The PDK used here is ASAP7 with modified .lib files: the timing, capacitance and power values were changed, while the .lef, .gds and wire RC files are unchanged. All results below are for the modified .lib, and differ from what the original PDK gives.

`src/rtl/pulpino_byte_word_reader.sv`:
```
// Byte-to-word reader: collects four bytes from the flicker handshake, LSB first,
// and hands each assembled word to a one-entry valid/ready holding register.
module pulpino_byte_word_reader #(
    parameter int unsigned TIMEOUT_CYCLES = 1024
) (
    input  logic        clk,
    input  logic        rst,
    input  logic [7:0]  in_data,
    input  logic        did_byte_write_flicker,
    input  logic        did_word_write_flicker,
    output logic        did_byte_read_flicker,
    output logic        did_word_read_flicker,
    output logic        enable,
    output logic [31:0] word_data,
    output logic        word_valid,
    input  logic        word_ready,
    output logic        proto_error,
    output logic        timeout_error,
    input  logic        err_clear
);

    typedef enum logic [1:0] {StIdle, StBytes, StWordAck, StWaitLow} state_e;

    state_e      state_q, state_d;
    logic [1:0]  cnt_q, cnt_d;
    logic [31:0] buf_q, buf_d;
    logic [31:0] tcnt_q, tcnt_d;
    logic [31:0] data_q, data_d;
    logic        byte_ack_q, byte_ack_d;
    logic        word_ack_q, word_ack_d;
    logic        valid_q, valid_d;
    logic        enable_q, enable_d;
    logic        perr_q, perr_d;
    logic        terr_q, terr_d;

    logic pending, capture, waiting, perr_set, terr_set;

    assign pending = did_byte_write_flicker != byte_ack_q;

    always_comb begin
        state_d    = state_q;
        cnt_d      = cnt_q;
        buf_d      = buf_q;
        tcnt_d     = tcnt_q;
        data_d     = data_q;
        byte_ack_d = byte_ack_q;
        word_ack_d = word_ack_q;
        valid_d    = valid_q;
        capture    = 1'b0;
        waiting    = 1'b0;
        perr_set   = 1'b0;
        terr_set   = 1'b0;

        if (valid_q && word_ready) begin
            valid_d = 1'b0;
        end

        unique case (state_q)
            StIdle: begin
                if (pending) begin
                    capture = 1'b1;
                    state_d = StBytes;
                end
            end
            StBytes: begin
                if (pending) begin
                    capture = 1'b1;
                    if (cnt_q == 2'd3) begin
                        state_d = StWordAck;
                    end
                end else if (did_word_write_flicker) begin
                    perr_set   = 1'b1;
                    byte_ack_d = 1'b0;
                    word_ack_d = 1'b0;
                    cnt_d      = 2'd0;
                    state_d    = StIdle;
                end else begin
                    waiting = 1'b1;
                end
            end
            StWordAck: begin
                // A full holding register is backpressure, not a stalled writer.
                if (did_word_write_flicker) begin
                    if (!valid_q || word_ready) begin
                        data_d     = buf_q;
                        valid_d    = 1'b1;
                        word_ack_d = 1'b1;
                        state_d    = StWaitLow;
                    end
                end else begin
                    waiting = 1'b1;
                end
            end
            StWaitLow: begin
                if (!did_word_write_flicker) begin
                    word_ack_d = 1'b0;
                    state_d    = StIdle;
                end else begin
                    waiting = 1'b1;
                end
            end
            default: state_d = StIdle;
        endcase

        if (capture) begin
            buf_d[{cnt_q, 3'b000} +: 8] = in_data;
            cnt_d      = cnt_q + 2'd1;
            byte_ack_d = did_byte_write_flicker;
        end

        if (capture || state_d != state_q) begin
            tcnt_d = 32'd0;
        end else if (waiting) begin
            if (TIMEOUT_CYCLES != 0 && tcnt_q == 32'(TIMEOUT_CYCLES - 1)) begin
                terr_set   = 1'b1;
                byte_ack_d = 1'b0;
                word_ack_d = 1'b0;
                cnt_d      = 2'd0;
                tcnt_d     = 32'd0;
                state_d    = StIdle;
            end else begin
                tcnt_d = tcnt_q + 32'd1;
            end
        end

        perr_d   = perr_set | (perr_q & ~err_clear);
        terr_d   = terr_set | (terr_q & ~err_clear);
        enable_d = (state_d == StIdle) & ~(perr_d | terr_d);
    end

    always_ff @(posedge clk) begin
        if (rst) begin
            state_q    <= StIdle;
            cnt_q      <= 2'd0;
            buf_q      <= 32'd0;
            tcnt_q     <= 32'd0;
            data_q     <= 32'd0;
            byte_ack_q <= 1'b0;
            word_ack_q <= 1'b0;
            valid_q    <= 1'b0;
            enable_q   <= 1'b0;
            perr_q     <= 1'b0;
            terr_q     <= 1'b0;
        end else begin
            state_q    <= state_d;
            cnt_q      <= cnt_d;
            buf_q      <= buf_d;
            tcnt_q     <= tcnt_d;
            data_q     <= data_d;
            byte_ack_q <= byte_ack_d;
            word_ack_q <= word_ack_d;
            valid_q    <= valid_d;
            enable_q   <= enable_d;
            perr_q     <= perr_d;
            terr_q     <= terr_d;
        end
    end

    assign did_byte_read_flicker = byte_ack_q;
    assign did_word_read_flicker = word_ack_q;
    assign enable                = enable_q;
    assign word_data             = data_q;
    assign word_valid            = valid_q;
    assign proto_error           = perr_q;
    assign timeout_error         = terr_q;

endmodule

```
`config.mk`:
```
export PLATFORM = asap7
export DESIGN_NAME = pulpino_byte_word_reader
export DESIGN_NICKNAME = d
export VERILOG_FILES = /design/src/rtl/pulpino_byte_word_reader.sv
export SDC_FILE = /design/constraint.sdc
export NUM_CORES = 1
export LEC_CHECK = 0
export ABC_CLOCK_PERIOD_IN_PS = 1230
export BUFFER_PORTS_ARGS = -buffer_cell BUFx2_ASAP7_75t_R
export CAP_MARGIN = 30
export CORE_UTILIZATION = 25
export CORNER = WC
export CTS_CLUSTER_DIAMETER = 20
export DETAILED_ROUTE_END_ITERATION = 8
export GPL_TIMING_DRIVEN = 0
export SLEW_MARGIN = 15
export SYNTH_ARGS = -nofsm -noshare
export SYNTH_HDL_FRONTEND = slang
export SYNTH_SLANG_ARGS = --single-unit
export WC_NLDM_LIB_FILES = /design/modified/asap7sc7p5t_AO_RVT_SS_nldm_211120.lib /design/modified/asap7sc7p5t_INVBUF_RVT_SS_nldm_220122.lib /design/modified/asap7sc7p5t_OA_RVT_SS_nldm_211120.lib /design/modified/asap7sc7p5t_SIMPLE_RVT_SS_nldm_211120.lib /design/modified/asap7sc7p5t_SEQ_RVT_SS_nldm_220123.lib
```
`constraint.sdc`:
```
# times in ps, capacitances in fF
create_clock -name clk -period 1230 [get_ports clk]
set_input_delay 61.5 -clock clk [delete_from_list [all_inputs] [get_ports clk]]
set_output_delay 61.5 -clock clk [all_outputs]
set_load 5 [all_outputs]
```
`asap7_excerpts/config.mk`:
```
# Some lines of asap7/config.mk
# The design's config.mk overrides what is set with ?=.
export DONT_USE_CELLS          = *x1p*_ASAP7* *xp*_ASAP7*
export DONT_USE_CELLS          += SDF* ICG*
export IO_PLACER_H             ?= M4
export IO_PLACER_V             ?= M5
export PLACE_DENSITY ?= 0.60
export MIN_ROUTING_LAYER       ?= M2
export MIN_CLK_ROUTING_LAYER   ?= M4
export MAX_ROUTING_LAYER       ?= M7
```
`asap7_excerpts/tech.lef`:
```
# Some lines of asap7/lef/asap7_tech_1x_201209.lef
LAYER M1
  TYPE ROUTING ;
  DIRECTION VERTICAL ;
  PITCH 0.036 ;
  WIDTH 0.018 ;
END M1
LAYER M2
  TYPE ROUTING ;
  DIRECTION HORIZONTAL ;
  WIDTH 0.018 ;
  PITCH 0.045 0.036 ;
END M2
LAYER M3
  TYPE ROUTING ;
  DIRECTION VERTICAL ;
  PITCH 0.036 ;
  WIDTH 0.018 ;
END M3
LAYER M4
  TYPE ROUTING ;
  DIRECTION HORIZONTAL ;
  PITCH 0.048 ;
  WIDTH 0.024 ;
END M4
LAYER M5
  TYPE ROUTING ;
  DIRECTION VERTICAL ;
  PITCH 0.048 ;
  WIDTH 0.024 ;
END M5
LAYER M6
  TYPE ROUTING ;
  DIRECTION HORIZONTAL ;
  PITCH 0.064 ;
  WIDTH 0.032 ;
END M6
LAYER M7
  TYPE ROUTING ;
  DIRECTION VERTICAL ;
  PITCH 0.064 ;
  WIDTH 0.032 ;
  TYPE ROUTING ;
  DIRECTION VERTICAL ;
END M7
# Some lines of asap7/lef/asap7sc7p5t_28_R_1x_220121a.lef
SITE asap7sc7p5t
  CLASS CORE ;
  SIZE 0.054 BY 0.270 ;
END asap7sc7p5t
```
`asap7_excerpts/setRC.tcl`:
```
# Some lines of asap7/setRC.tcl
# kohm/um and fF/um, for estimates until the routed wires are extracted.
set_layer_rc -layer M2 -resistance 4.62311E-02 -capacitance 1.84542E-01
set_layer_rc -layer M3 -resistance 3.63251E-02 -capacitance 1.53955E-01
set_layer_rc -layer M4 -resistance 2.03083E-02 -capacitance 1.89434E-01
set_layer_rc -layer M5 -resistance 1.93005E-02 -capacitance 1.71593E-01
set_layer_rc -layer M6 -resistance 1.18619E-02 -capacitance 1.76146E-01
set_layer_rc -layer M7 -resistance 1.25311E-02 -capacitance 1.47030E-01
set_wire_rc -signal -resistance 3.23151E-02 -capacitance 1.73323E-01
set_wire_rc -clock -resistance 5.13971E-02 -capacitance 1.44549E-01
```
`asap7_excerpts/modified/cells.lib`:
```
/* modified .lib: these are not the original PDK's values */
/* An excerpt, not the whole library; the values are the modified ones that the flow read. Cells:
   for some kinds of gate, the type with the most total area after synthesis (run 1). Some cells of
   the worst setup path after synthesis (run 1) are included. Some of that path's arcs have their
   delay table, with only the index points near the path's slews and loads. Where several tables fit
   an arc's edges, the slowest sets its delay; tables that set no delay on this path are left out.
   Further tables are examples, with their first few index points only. All files have the units and
   conditions of the first. Other cells, attributes and tables are omitted. */
/* /design/modified/asap7sc7p5t_AO_RVT_SS_nldm_211120.lib (modified) */
library (asap7sc7p5t_AO_RVT_SS_nldm_211120) {
  delay_model : table_lookup;
  capacitive_load_unit (1,ff);
  leakage_power_unit : "1pW";
  time_unit : "1ps";
  voltage_unit : "1V";
  nom_voltage : 0.63;
  lu_table_template (delay_template_7x7_x1) {
    variable_1 : input_net_transition;
    variable_2 : total_output_net_capacitance;
  }
  cell (AO21x2_ASAP7_75t_R) {
    area : 0.10206;
    pin (Y) {
      direction : output;
      function : "(A1 * A2) + (B)";
      timing () {
        related_pin : "A2";
        timing_sense : positive_unate;
        timing_type : combinational;
        cell_fall (delay_template_7x7_x1) {
          index_1 ("40, 80");
          index_2 ("1.44, 2.88");
          values ( \
            "64.4372, 71.8101", \
            "78.8585, 86.5535" \
          );
        }
      }
    }
    pin (A1) {
      direction : input;
      capacitance : 0.484056;
      rise_capacitance : 0.484056;
      fall_capacitance : 0.477543;
    }
    pin (A2) {
      direction : input;
      capacitance : 0.497905;
      rise_capacitance : 0.497905;
      fall_capacitance : 0.497807;
    }
    pin (B) {
      direction : input;
      capacitance : 0.498471;
      rise_capacitance : 0.494942;
      fall_capacitance : 0.498471;
    }
  }
  cell (AO31x2_ASAP7_75t_R) {
    area : 0.23328;
    leakage_power () {
      value : 4581.78;
    }
    pin (Y) {
      direction : output;
      function : "(A1 * A2 * A3) + (B)";
    }
    pin (A1) {
      direction : input;
      capacitance : 0.963359;
      rise_capacitance : 0.955256;
      fall_capacitance : 0.963359;
    }
    pin (A2) {
      direction : input;
      capacitance : 0.895078;
      rise_capacitance : 0.895078;
      fall_capacitance : 0.892874;
    }
    pin (A3) {
      direction : input;
      capacitance : 0.886309;
      rise_capacitance : 0.886309;
      fall_capacitance : 0.881962;
    }
    pin (B) {
      direction : input;
      capacitance : 0.807667;
      rise_capacitance : 0.807667;
      fall_capacitance : 0.807272;
    }
  }
}
/* /design/modified/asap7sc7p5t_INVBUF_RVT_SS_nldm_220122.lib (modified) */
library (asap7sc7p5t_INVBUF_RVT_SS_nldm_211120) {
  lu_table_template (delay_template_7x7_x1) {
    variable_1 : input_net_transition;
    variable_2 : total_output_net_capacitance;
  }
  cell (BUFx12f_ASAP7_75t_R) {
    area : 0.26244;
    pin (Y) {
      direction : output;
      function : "A";
      timing () {
        related_pin : "A";
        timing_sense : positive_unate;
        timing_type : combinational;
        cell_fall (delay_template_7x7_x1) {
          index_1 ("10, 20, 40");
          index_2 ("5.76, 11.52, 23.04");
          values ( \
            "43.8576, 49.8267, 59.9184", \
            "49.982, 55.969, 65.9512", \
            "61.7569, 67.8813, 77.927" \
          );
        }
      }
    }
    pin (A) {
      direction : input;
      capacitance : 2.78501;
      rise_capacitance : 2.78501;
      fall_capacitance : 2.78377;
    }
  }
  cell (BUFx2_ASAP7_75t_R) {
    area : 0.0729;
    leakage_power () {
      value : 1772.75;
    }
    pin (Y) {
      direction : output;
      function : "A";
    }
    pin (A) {
      direction : input;
      capacitance : 0.64832;
      rise_capacitance : 0.64832;
      fall_capacitance : 0.64816;
    }
  }
  cell (INVx1_ASAP7_75t_R) {
    area : 0.04374;
    leakage_power () {
      value : 813.232;
    }
    pin (Y) {
      direction : output;
      function : "!A";
      timing () {
        related_pin : "A";
        timing_sense : negative_unate;
        timing_type : combinational;
        cell_rise (delay_template_7x7_x1) {
          index_1 ("5, 10");
          index_2 ("0.72, 1.44, 2.88");
          values ( \
            "14.4072, 21.2038, 34.6241", \
            "16.973, 23.8164, 37.2521" \
          );
        }
      }
    }
    pin (A) {
      direction : input;
      capacitance : 0.497739;
      rise_capacitance : 0.497739;
      fall_capacitance : 0.497176;
    }
  }
}
/* /design/modified/asap7sc7p5t_OA_RVT_SS_nldm_211120.lib (modified) */
library (asap7sc7p5t_OA_RVT_SS_nldm_211120) {
  lu_table_template (delay_template_7x7_x1) {
    variable_1 : input_net_transition;
    variable_2 : total_output_net_capacitance;
  }
  power_lut_template (power_template_7x7_x1) {
    variable_1 : input_transition_time;
    variable_2 : total_output_net_capacitance;
  }
  cell (OA211x2_ASAP7_75t_R) {
    area : 0.11664;
    leakage_power () {
      value : 1997.8;
    }
    pin (Y) {
      direction : output;
      function : "(A1 * B * C) + (A2 * B * C)";
      internal_power () {
        related_pin : "C";
        when : "(!A1 * A2 * B)";
        rise_power (power_template_7x7_x1) {
          index_1 ("5, 10");
          index_2 ("1.44, 2.88, 5.76");
          values ( \
            "0.167277, 0.17166, 0.177893", \
            "0.16649, 0.170887, 0.177177" \
          );
        }
      }
    }
    pin (A1) {
      direction : input;
      capacitance : 0.493245;
      rise_capacitance : 0.490559;
      fall_capacitance : 0.493245;
    }
    pin (A2) {
      direction : input;
      capacitance : 0.524729;
      rise_capacitance : 0.524729;
      fall_capacitance : 0.524239;
    }
    pin (B) {
      direction : input;
      capacitance : 0.397787;
      rise_capacitance : 0.397787;
      fall_capacitance : 0.392329;
    }
    pin (C) {
      direction : input;
      capacitance : 0.40892;
      rise_capacitance : 0.40892;
      fall_capacitance : 0.401413;
    }
  }
  cell (OAI21x1_ASAP7_75t_R) {
    area : 0.11664;
    pin (Y) {
      direction : output;
      function : "(!A1 * !A2) + (!B)";
      timing () {
        related_pin : "A1";
        timing_sense : negative_unate;
        timing_type : combinational;
        cell_rise (delay_template_7x7_x1) {
          index_1 ("20, 40, 80");
          index_2 ("0.72, 1.44, 2.88");
          values ( \
            "20.9168, 25.9091, 35.8515", \
            "26.6341, 32.5596, 42.3949", \
            "34.086, 41.7579, 55.0423" \
          );
        }
      }
    }
    pin (A1) {
      direction : input;
      capacitance : 1.12078;
      rise_capacitance : 1.12078;
      fall_capacitance : 1.11014;
    }
    pin (A2) {
      direction : input;
      capacitance : 0.95306;
      rise_capacitance : 0.95306;
      fall_capacitance : 0.951024;
    }
    pin (B) {
      direction : input;
      capacitance : 1.27264;
      rise_capacitance : 1.27164;
      fall_capacitance : 1.27264;
    }
  }
}
/* /design/modified/asap7sc7p5t_SIMPLE_RVT_SS_nldm_211120.lib (modified) */
library (asap7sc7p5t_SIMPLE_RVT_SS_nldm_211120) {
  lu_table_template (delay_template_7x7_x1) {
    variable_1 : input_net_transition;
    variable_2 : total_output_net_capacitance;
  }
  power_lut_template (power_template_7x7_x1) {
    variable_1 : input_transition_time;
    variable_2 : total_output_net_capacitance;
  }
  cell (AND3x1_ASAP7_75t_R) {
    area : 0.08748;
    leakage_power () {
      value : 2186.31;
    }
    pin (Y) {
      direction : output;
      function : "(A * B * C)";
    }
    pin (A) {
      direction : input;
      capacitance : 0.477341;
      rise_capacitance : 0.47593;
      fall_capacitance : 0.477341;
    }
    pin (B) {
      direction : input;
      capacitance : 0.444686;
      rise_capacitance : 0.444686;
      fall_capacitance : 0.436726;
    }
    pin (C) {
      direction : input;
      capacitance : 0.443998;
      rise_capacitance : 0.443998;
      fall_capacitance : 0.434501;
    }
  }
  cell (AND3x2_ASAP7_75t_R) {
    area : 0.10206;
    pin (Y) {
      direction : output;
      function : "(A * B * C)";
      timing () {
        related_pin : "B";
        timing_sense : positive_unate;
        timing_type : combinational;
        cell_rise (delay_template_7x7_x1) {
          index_1 ("20, 40");
          index_2 ("1.44, 2.88, 5.76");
          values ( \
            "52.2837, 60.1178, 73.1639", \
            "58.1377, 65.7872, 78.7869" \
          );
        }
      }
    }
    pin (A) {
      direction : input;
      capacitance : 0.476819;
      rise_capacitance : 0.47667;
      fall_capacitance : 0.476819;
    }
    pin (B) {
      direction : input;
      capacitance : 0.443249;
      rise_capacitance : 0.443249;
      fall_capacitance : 0.434968;
    }
    pin (C) {
      direction : input;
      capacitance : 0.471733;
      rise_capacitance : 0.471733;
      fall_capacitance : 0.462522;
    }
  }
  cell (NAND2x1_ASAP7_75t_R) {
    area : 0.08748;
    leakage_power () {
      value : 1366.67;
    }
    pin (Y) {
      direction : output;
      function : "(!A) + (!B)";
      timing () {
        related_pin : "A";
        timing_sense : negative_unate;
        timing_type : combinational;
        cell_rise (delay_template_7x7_x1) {
          index_1 ("5, 10");
          index_2 ("0.72, 1.44");
          values ( \
            "16.002, 21.076", \
            "17.7597, 22.8772" \
          );
        }
      }
      internal_power () {
        related_pin : "B";
        rise_power (power_template_7x7_x1) {
          index_1 ("5, 10");
          index_2 ("0.72, 1.44, 2.88");
          values ( \
            "0.117674, 0.121355, 0.124032", \
            "0.112841, 0.11745, 0.120642" \
          );
        }
      }
    }
    pin (A) {
      direction : input;
      capacitance : 0.850907;
      rise_capacitance : 0.850907;
      fall_capacitance : 0.821026;
    }
    pin (B) {
      direction : input;
      capacitance : 0.850488;
      rise_capacitance : 0.850404;
      fall_capacitance : 0.850488;
    }
  }
  cell (NOR2x1_ASAP7_75t_R) {
    area : 0.08748;
    leakage_power () {
      value : 1568.93;
    }
    pin (Y) {
      direction : output;
      function : "(!A * !B)";
      timing () {
        related_pin : "A";
        timing_sense : negative_unate;
        timing_type : combinational;
        cell_rise (delay_template_7x7_x1) {
          index_1 ("5, 10");
          index_2 ("0.72, 1.44, 2.88");
          values ( \
            "23.4271, 31.2393, 46.6931", \
            "26.169, 34.0392, 49.5565" \
          );
        }
      }
    }
    pin (A) {
      direction : input;
      capacitance : 0.799174;
      rise_capacitance : 0.776128;
      fall_capacitance : 0.799174;
    }
    pin (B) {
      direction : input;
      capacitance : 0.812306;
      rise_capacitance : 0.812306;
      fall_capacitance : 0.810841;
    }
  }
  cell (OR3x1_ASAP7_75t_R) {
    area : 0.08748;
    leakage_power () {
      value : 1502.17;
    }
    pin (Y) {
      direction : output;
      function : "(A) + (B) + (C)";
    }
    pin (A) {
      direction : input;
      capacitance : 0.538195;
      rise_capacitance : 0.538195;
      fall_capacitance : 0.53747;
    }
    pin (B) {
      direction : input;
      capacitance : 0.500685;
      rise_capacitance : 0.494223;
      fall_capacitance : 0.500685;
    }
    pin (C) {
      direction : input;
      capacitance : 0.501196;
      rise_capacitance : 0.49244;
      fall_capacitance : 0.501196;
    }
  }
  cell (OR4x2_ASAP7_75t_R) {
    area : 0.11664;
    pin (Y) {
      direction : output;
      function : "(A) + (B) + (C) + (D)";
      timing () {
        related_pin : "D";
        timing_sense : positive_unate;
        timing_type : combinational;
        cell_fall (delay_template_7x7_x1) {
          index_1 ("20, 40, 80");
          index_2 ("2.88, 5.76");
          values ( \
            "92.933, 106.075", \
            "96.5213, 109.67", \
            "103.163, 116.244" \
          );
        }
      }
    }
    pin (A) {
      direction : input;
      capacitance : 0.541357;
      rise_capacitance : 0.541357;
      fall_capacitance : 0.538548;
    }
    pin (B) {
      direction : input;
      capacitance : 0.497613;
      rise_capacitance : 0.491964;
      fall_capacitance : 0.497613;
    }
    pin (C) {
      direction : input;
      capacitance : 0.495288;
      rise_capacitance : 0.488627;
      fall_capacitance : 0.495288;
    }
    pin (D) {
      direction : input;
      capacitance : 0.512819;
      rise_capacitance : 0.503661;
      fall_capacitance : 0.512819;
    }
  }
  cell (XNOR2x1_ASAP7_75t_R) {
    area : 0.17496;
    pin (Y) {
      direction : output;
      function : "(A * B) + (!A * !B)";
      timing () {
        related_pin : "A";
        timing_sense : positive_unate;
        timing_type : combinational;
        when : "B";
        cell_fall (delay_template_7x7_x1) {
          index_1 ("40, 80");
          index_2 ("2.88, 5.76");
          values ( \
            "69.4807, 87.9902", \
            "83.2298, 101.883" \
          );
        }
      }
    }
    pin (A) {
      direction : input;
      capacitance : 1.19807;
      rise_capacitance : 1.18779;
      fall_capacitance : 1.19807;
    }
    pin (B) {
      direction : input;
      capacitance : 1.20565;
      rise_capacitance : 1.2007;
      fall_capacitance : 1.20565;
    }
  }
  cell (XOR2x2_ASAP7_75t_R) {
    area : 0.16038;
    leakage_power () {
      value : 3982.75;
    }
    pin (Y) {
      direction : output;
      function : "(A * !B) + (!A * B)";
    }
    pin (A) {
      direction : input;
      capacitance : 0.728639;
      rise_capacitance : 0.673816;
      fall_capacitance : 0.728639;
    }
    pin (B) {
      direction : input;
      capacitance : 0.774994;
      rise_capacitance : 0.774994;
      fall_capacitance : 0.768111;
    }
  }
}
/* /design/modified/asap7sc7p5t_SEQ_RVT_SS_nldm_220123.lib (modified) */
library (asap7sc7p5t_SEQ_RVT_SS_nldm_220123) {
  lu_table_template (delay_template_7x7) {
    variable_1 : input_net_transition;
    variable_2 : total_output_net_capacitance;
  }
  power_lut_template (passive_power_template_7x1) {
    variable_1 : input_transition_time;
  }
  cell (DFFHQNx1_ASAP7_75t_R) {
    area : 0.2916;
    leakage_power () {
      value : 2738.97;
    }
    pin (QN) {
      direction : output;
      function : "IQN";
      timing () {
        related_pin : "CLK";
        timing_sense : non_unate;
        timing_type : rising_edge;
        cell_fall (delay_template_7x7) {
          index_1 ("5, 10");
          index_2 ("1.44, 2.88, 5.76, 11.52");
          values ( \
            "101.972, 119.235, 144.367, 185.55", \
            "104.359, 121.639, 146.779, 187.955" \
          );
        }
      }
    }
    pin (CLK) {
      direction : input;
      capacitance : 0.500235;
      rise_capacitance : 0.500155;
      fall_capacitance : 0.500235;
      internal_power () {
        when : "(!D * !QN)";
        fall_power (passive_power_template_7x1) {
          index_1 ("5, 10, 20");
          values ( \
            "0.487406, 0.485135, 0.48071" \
          );
        }
      }
    }
    pin (D) {
      direction : input;
      capacitance : 0.587693;
      rise_capacitance : 0.587693;
      fall_capacitance : 0.580896;
    }
    ff (IQN,IQNN) {
      clocked_on : "CLK";
      next_state : "!D";
    }
  }
}
```
(results with the modified .lib)
* Yosys cells after proc, flatten, opt, wreduce, memory -nomap -nowiden
Cells that the tools add are included.
** Storage, ports and cells
- Register bits :: 106
- Input bits :: 14
- Word-level logic and storage cells :: 91
** Operators by class
- Add/sub/neg operators :: 3
- Eq/ne operators :: 7
- Shift operators :: 2
- Muxes and demuxes :: 51
- Bitwise logic cells :: 8
- Reduce and logical (&&, ||, !) cells :: 9
** Operators by type and width (number)
- $mux 2 :: 17
- $add 32x1->32 const B :: 1
- $bwmux 32 :: 1
- $eq 32x10->1 const B :: 1
- $mux 32 :: 1
- $shift 8x7->32 const A :: 1
- $shiftx 8x7->32 :: 1
- $mux 1 :: 29
- $pmux 2 s4 :: 1
- $neg 5->7 :: 1
- $eq 2x2->1 const B :: 3
- $pmux 1 s3 :: 2
- $logic_not 2->1 :: 2
- $reduce_or 2->1 :: 2
- $and 1x1->1 :: 3
- $or 1x1->1 :: 3
- $reduce_and 3->1 :: 1
- $add 2x1->2 const B :: 1
- $eq 2x1->1 const B :: 1
- $logic_or 1x1->1 :: 2
- $ne 2x2->1 :: 1
- $not 1->1 :: 2
- $logic_and 1x1->1 :: 1
- $logic_not 1->1 :: 1
- $ne 1x1->1 :: 1

* Longest topological paths before layout
Gate-level depths: netlist (run 1).
- Word-level depth :: 12
- Depth in mapped cells :: 8
- Depth with buffers taken out :: 5

* Least setup slack after synthesis (run 1)
Ideal clock, no wire load.
- Path kind :: flip-flop to flip-flop
- Start :: register byte_ack_q, in the netlist did_byte_read_flicker
- End :: register tcnt_q[21]
- Library setup time :: 39.6 ps
- Arrival time :: 575.8 ps
- Data required time :: 1190.4 ps
- Setup slack :: 614.6 ps
- Cell stages (with the launch flop) :: 8
- Buffers on the path :: 2
- Clock period less this slack :: 615.4 ps
- Cell sequence :: DFFHQNx1 > XNOR2x1 > OR4x2 > AO21x2 > BUFx6f > BUFx12f > OAI21x1 > AND3x2
** On the way
- Longest elaborated chain between the ends :: 6
- Elaborated cells on any way between the ends :: 11
** RTL lines
- start: declaration :: line 29 : logic byte_ack_q, byte_ack_d;
- start signal: assignment :: line 150 : byte_ack_q <= byte_ack_d;
- $ne 1x1->1 (*) :: line 38 : assign pending = did_byte_write_flicker != byte_ack_q;
- $mux 2, on equally long branches :: line 66, 60
- $pmux 2 s4 :: line 58 : unique case (state_q)
- $ne 2x2->1 :: line 111 : if (capture || state_d != state_q) begin
- $logic_or 1x1->1 :: line 111
- $reduce_or 2->1 (no line)
- end signal: assignment :: line 148 : tcnt_q <= tcnt_d;
- end: declaration :: line 27 : logic [31:0] tcnt_q, tcnt_d;
Mark *: on every way between the ends. The rest lies on a longest branch, timed or not.
A chain may end at the register's enable or synchronous reset.

* Worst setup path in the final report (run 1)
- Start :: register byte_ack_q, in the netlist did_byte_read_flicker
- End :: register terr_q, in the netlist timeout_error
** On the way
- Longest elaborated chain between the ends :: 7
- Elaborated cells on any way between the ends :: 13
** RTL lines
- $ne 1x1->1 (*) :: line 38
- $mux 2, on equally long branches :: line 66, 60
- $pmux 2 s4 :: line 58
- $ne 2x2->1 :: line 111
- $logic_or 1x1->1 :: line 111
- $mux 1 (*) :: line 111
- $or 1x1->1 (*) :: line 127 : terr_d = terr_set | (terr_q & ~err_clear);
- end signal: assignment :: line 155 : terr_q <= terr_d;
- end: declaration :: line 34 : logic terr_q, terr_d;
Marked as above.

* Cells and area after synthesis (run 1), for the excerpt's cell types
** Cells by type
- DFFHQNx1 :: number 106, area 30.910 um2
- OA211x2 :: number 75, area 8.748 um2
- NAND2x1 :: number 71, area 6.211 um2
- INVx1 :: number 89, area 3.893 um2
- OR3x1 :: number 35, area 3.062 um2
- OAI21x1 :: number 17, area 1.983 um2
- BUFx2 :: number 23, area 1.677 um2
- AO31x2 :: number 5, area 1.166 um2
- AND3x1 :: number 11, area 0.962 um2
- AND3x2 :: number 7, area 0.714 um2
- NOR2x1 :: number 8, area 0.700 um2
- XOR2x2 :: number 4, area 0.642 um2
- BUFx12f :: number 1, area 0.262 um2
- AO21x2 :: number 2, area 0.204 um2
- XNOR2x1 :: number 1, area 0.175 um2
- OR4x2 :: number 1, area 0.117 um2
- other types (21) :: number 98, area 10.789 um2
- all cells :: number 554, area 72.215 um2

* Slew, load and delay along the worst setup path after synthesis (run 1)
Ideal clock, no wire load.
** Start of the path
- Path kind :: flip-flop to flip-flop
- Clock arrival at the launching flip-flop :: 0.0 ps
** Arc by arc
- DFFHQNx1 :: pins CLK -> QN, edges rise -> fall, slew at the input 0.0 ps, fanout 4, load capacitance 2.92 fF, arc delay 117.2 ps
- XNOR2x1 :: pins A -> Y, edges fall -> fall, slew at the input 73.1 ps, fanout 6, load capacitance 3.36 fF, arc delay 84.0 ps
- OR4x2 :: pins D -> Y, edges fall -> fall, slew at the input 69.6 ps, fanout 7, load capacitance 4.04 fF, arc delay 106.7 ps
- AO21x2 :: pins A2 -> Y, edges fall -> fall, slew at the input 48.8 ps, fanout 1, load capacitance 1.43 fF, arc delay 67.5 ps
- BUFx6f :: pins A -> Y, edges fall -> fall, slew at the input 27.6 ps, fanout 10, load capacitance 8.12 fF, arc delay 63.9 ps
- BUFx12f :: pins A -> Y, edges fall -> fall, slew at the input 36.3 ps, fanout 10, load capacitance 9.58 fF, arc delay 63.6 ps
- OAI21x1 :: pins A1 -> Y, edges fall -> rise, slew at the input 28.8 ps, fanout 1, load capacitance 0.44 fF, arc delay 21.3 ps
- AND3x2 :: pins B -> Y, edges rise -> rise, slew at the input 32.9 ps, fanout 1, load capacitance 0.59 fF, arc delay 51.5 ps
** At the end point
- Arrival time :: 575.8 ps
- Data required time :: 1190.4 ps
- Setup slack :: 614.6 ps

(results with the modified .lib)
==> out/metrics.cfg, run 1 <==
[status]
outcome = finished, final reports clean

[job]
drv_cap = 0

[sta]
final-hold-violation-count = 0
period_needed_ps = 699
drv_slew = 0
slew_headroom = 0.370
rsz0062_at_grt = false
fmax_mhz = 1430
tightest_slew_ps = 202
post-route-period-util = 0.568
setup_viol = 0
fin_skew_ps = 17.6
finalSetupTns_ps = 0

[synthesis]
ys.flop_type = DFFHQNx1
yosysUniqueCellTypes = 37
synth_nets = 568
async_reset_ff_frac = 0
ys_seq_area_frac = 0.428
yosys_warnings = 1
netlist_area_sq_um = 72.2
avgSynthCellArea_sq_um = 0.130
yosys_register_bits = 106
synthCells = 554

[setup_path]
cp-endpoint = timeout_error
critPathKind = reg2reg
crit_start = did_byte_read_flicker
r2r-start = did_byte_read_flicker
timing.rr.end = timeout_error
end_kind = flip-flop
crit_arrival_ps = 866
r2r_setup_slack_ps = 531
worstSetupStartpointType = flip-flop
r2r_cells = 7
path_max_fanout = 10
cp.required_ps = 1397

[route]
ant_nets = 0
routedWlPerCell_um = 1.85
drtIter0Drc = 138
vias_per_cell = 6.48
wirelength_mm = 1.43
vias = 5006
firstDrtPassIters = 4
drcViolationCount = 0
wl_m2_um = 652
m4WireLength_um = 96
wl_m3_um = 649

[finish]
n_fill_cell = 1280
drive_gt1_frac = 0.395
area_growth_pct = 17.0
seq_area_sq_um = 30.9
multi_input_area_sq_um = 34.1
antenna_cells = 0
nets = 657

[placement]
place_congestion = 0.535
io_buffer_count = 50
hpwl_mm = 1.02

[clocking]
cts_buffers = 9
cts_tree = done
cts_max_level = 3
insertion_delay_ps = 197
clock_sinks = 106
clockBufferDepth = 2
root_buffer = BUFx4
clk_pin_slew_ps = 91

[global_routing]
grt_pass1_wl_mm = 2.24
grt_max_degree = 20
grt_pass1_vias = 4349
grt_usage = 0.0478
grt_overflow = 0

[die]
initial_core_util = 0.254
rows = 62
dieWidth_um = 19.0
die_h_um = 19.0
die-area_sq_um = 361
core_sq_um = 284
pin_count = 52

[power]
finalPower_mw = 0.151
p_per_area_mw_per_mm2 = 1790
ir_drop_mv = 0.637
p_leak_nw = 1160

[min_path]
hp-class = in2reg

## state kept, by name (all words and copies together) (netlist names)
signal and cells:
did_byte_read_flicker 1, tcnt_q 32, timeout_error 1, cnt_q 2
word_data 32, state_q 2, did_word_read_flicker 1, word_valid 1
buf_q 32, enable 1, proto_error 1
## metal layers
metal,global-route usage,share of wire
M7,0,0
M6,0,0
M5,0.00970,0.018
M4,0.0163,0.067
M3,0.0866,0.46
M2,0.122,0.46
## worst max-delay path, cell delays in order, from the launching register on
cell      delay, ps
DFFHQNx1        156
XNOR2x1          93
OR4x2           114
AO21x2           78
BUFx6f           70
OR3x1            67
AOI21x1          30
BUFx2            58
## cells by family after synthesis
logic type             share of synthesized area
flip-flops                                 0.428
AO/OA/AOI/OAI                              0.208
buffers and inverters                      0.100
XOR/XNOR                                  0.0135
AND/OR/NAND/NOR                            0.250
## placed cells by master (no fill, tap or decap), types with 8 or more instances in the layout
cell / n
AND2x2: 9
AND3x1: 11
AO21x1: 10
BUFx2: 101
BUFx4: 9
DFFHQNx1: 106
INVx1: 90
NAND2x1: 71
NOR2x1: 8
OA211x2: 75
OAI21x1: 17
OR2x2: 11
OR3x1: 35
OR4x1: 15
## report_power, final
part           internal [mW]  leakage (nW)  switching (mW)
registers             0.0908           236         0.00167
clock network         0.0102          32.0          0.0329
logic                0.00644           895         0.00803
total                  0.107          1160          0.0426
## synthesized netlist by cell type, types with 9 or more instances
cell,number,share of area
OR4x1,15,0.021
DFFHQNx1,106,0.43
NAND2x1,71,0.086
AO21x1,10,0.012
OR2x2,11,0.013
AND2x2,9,0.011
OAI21x1,17,0.027
INVx1,89,0.054
BUFx2,23,0.023
OR3x1,35,0.042
OA211x2,75,0.12
AND3x1,11,0.013
## how the worst min path moves through the flow
| stage | startpoint | endpoint | slack, ps | cells after the start |
|---|---|---|---|---|
| floorplan | rst | timeout_error | 52 | 1 |
| global placement | rst | timeout_error | 118 | 2 |
| detailed placement | rst | timeout_error | 119 | 2 |
| CTS | err_clear | timeout_error | 4 | 5 |
| global route | err_clear | timeout_error | 1 | 5 |
| finish | err_clear | timeout_error | 14 | 5 |
## area by class of cell
cell class	count	area share
plain buffers	37	0.0395
clock buffers	9	0.0109
clock inverters	7	0.0247
inverters	89	0.0461
multi-input cells	322	0.403
flip-flops and latches	106	0.366
well taps	124	0.0428
repair buffers	78	0.0673
## metrics by stage
stage / worst slack (ps) / util / cells / hold slack, ps / area, sq um
6_report: 531 / 0.298 / 772 / 13.6 / 84.5
5_1_grt: 513 / 0.298 / 772 / 1.36 / 84.5
4_1_cts: 533 / 0.298 / 772 / 3.69 / 84.5
3_5_place_dp: 564 / 0.280 / 728 / 119 / 79.5
3_3_place_gp: 561 / 0.280 / 728 / 118 / 79.5
2_1_floorplan: 615 / - / 554 / 51.7 / 72.2
## timing repair
| item | CTS | global route |
|---|---|---|
| setup endpoints to repair | 0 | 0 |
| hold buffers | 28 | 0 |
| resized for setup | 0 | 0 |
| endpoints found under the hold margin | 42 | 0 |
| setup buffers | 0 | 0 |
(Power assumes the default switching activity.)
==> inputs of run 2 (changes only) <==
--- a/config.mk
+++ b/config.mk
@@ -5,7 +5,7 @@
 export SDC_FILE = /design/constraint.sdc
 export NUM_CORES = 1
 export LEC_CHECK = 0
-export ABC_CLOCK_PERIOD_IN_PS = 1230
+export ABC_CLOCK_PERIOD_IN_PS = 610
 export BUFFER_PORTS_ARGS = -buffer_cell BUFx2_ASAP7_75t_R
 export CAP_MARGIN = 30
 export CORE_UTILIZATION = 25
==> constraint.sdc (replaced) <==
# times in ps, capacitances in fF
create_clock -name clk -period 610 [get_ports clk]
set_input_delay 30.5 -clock clk [delete_from_list [all_inputs] [get_ports clk]]
set_output_delay 30.5 -clock clk [all_outputs]
set_load 5 [all_outputs]
(results with the modified .lib)
==> out/metrics.cfg, run 2 (synthesized netlist as in run 1, its figures left out) <==
[min_path]
hp-class = in2reg

[finish]
layout_common_cells = BUFx2, DFFHQNx1, INVx1
seq_area_sq_um = 30.9
finish.utilization = 0.317
n_fill_cell = 1293
nets = 712
final_common_cell = BUFx2
multi_input_area_sq_um = 34.5
area_growth_pct = 24.5
antenna_cells = 0
drive_gt1_frac = 0.452

[global_routing]
grt_pass1_vias = 4803
grt_pass1_wl_mm = 2.39
grt_overflow = 0
grt_max_degree = 19
grt_usage = 0.0508

[route]
vias = 5264
drtIter0Drc = 134
firstDrtPassIters = 4
ant_nets = 0
routedWlPerCell_um = 1.87
drcViolationCount = 0
wirelength_mm = 1.55
vias_per_cell = 6.37

[die]
die-area_sq_um = 361
core_sq_um = 284
initial_core_util = 0.254
dieWidth_um = 19.0
pin_count = 52
die_h_um = 19.0
rows = 62

[placement]
hpwl_mm = 1.04
place_ws_ps = -55.5
place_congestion = 0.533
io_buffer_count = 50

[clocking]
clock_sinks = 106
clockBufferDepth = 2
cts_tree = done
clk_pin_slew_ps = 89
insertion_delay_ps = 197
root_buffer = BUFx4
cts_max_level = 3
cts_buffers = 9

[sta]
worst_slack_ps = -37.7
fmax_mhz = 1540
rsz0062_at_grt = true
hold_ws_ps = 12.2
final-hold-violation-count = 0
post-route-period-util = 1.06
drv_slew = 0
fin_skew_ps = 16.2
slew_headroom = 0.369
period_needed_ps = 648
tightest_slew_ps = 202
setup_viol = 46

[power]
p_per_area_mw_per_mm2 = 3410
finalPower_mw = 0.306
p_leak_nw = 1300
ir_drop_mv = 1.02

[setup_path]
cp_slowest_cell = DFFHQNx1
critPathMostFrequentCell = BUFx6f
critPathKind = reg2reg
crit_family = buffers and inverters
end_kind = flip-flop
slowest_delay_ps = 157
crit_chain = BUFx6f > BUFx6f > NAND2x1 > AO21x1 > AND4x2 > BUFx6f > AND3x2
path_max_fanout = 10
cp.buffers_inverters = 3
crit_arrival_ps = 814
cp.required_ps = 777
worstSetupStartpointType = flip-flop

[status]
outcome = finished, violations left
violations = setup timing

[job]
drv_cap = 0

run 2: cell count changes in the layout (fill, tap and decap cells not counted), moves of 3 or more:
cell,previous run,this run
INVx1,90,87
BUFx2,101,133
NAND2x2,0,3
NAND2x1,71,68
BUFx6f,3,17
BUFx3,7,13
run 2: worst register-to-register path, stage delays in order, from the launching register on:
cell      delay [ps]
DFFHQNx1         157
BUFx6f            83
BUFx6f            60
NAND2x1           28
AO21x1            45
AND4x2            99
BUFx6f            88
AND3x2            58
run 2: metal layers:
layer	share of wire	track usage	vias up	wire, um
M5	0.014	0.00981	0	22
M6	0	0	0	0
M1	-	-	2176	-
M2	0.44	0.122	2863	681
M7	0	0	-	0
M3	0.49	0.101	200	751
M4	0.059	0.0155	25	91
run 2: metrics by stage:
stage / instances / setup TNS [ps] / instance area, sq um
after floorplan: 554 / -26.5 / 72.2
after global placement: 728 / -2930 / 79.5
after detailed placement: 728 / -2563 / 79.5
after CTS: 809 / -520 / 87.3
after global routing: 826 / -1684 / 89.9
final: 826 / -1119 / 89.9
run 2: final timing paths:
| check | to | slack [ps] | from | cells after the start |
|---|---|---|---|---|
| max | tcnt_q[27] | -38 | state_q[1] | 7 |
| min | enable | 12 | did_word_write_flicker | 6 |
| max reg2reg | tcnt_q[27] | -38 | state_q[1] | 7 |
| min reg2reg | did_word_read_flicker | 120 | did_word_read_flicker | 2 |
run 2: report_power, final:
group          internal, mW  total, mW  switching, mW
Sequential            0.183      0.186        0.00331
Combinational        0.0153     0.0339         0.0175
Clock                0.0223     0.0860         0.0637
Total                 0.220      0.306         0.0845
run 2: what timing repair did:
action	in CTS	in global routing
cloned	3	3
gates resized for setup	21	36
hold buffers	47	2
endpoints found under the hold margin	45	6
setup buffers	21	13
pin swaps	25	8
setup endpoints to repair	104	71
run 2: area by class of cell:
class | count | area share
flip-flops and latches | 106 | 0.344
multi-input cells | 324 | 0.384
repair buffers | 137 | 0.121
plain buffers | 31 | 0.0389
well taps | 124 | 0.0402
clock inverters | 5 | 0.0161
inverters | 89 | 0.0436
clock buffers | 10 | 0.0125
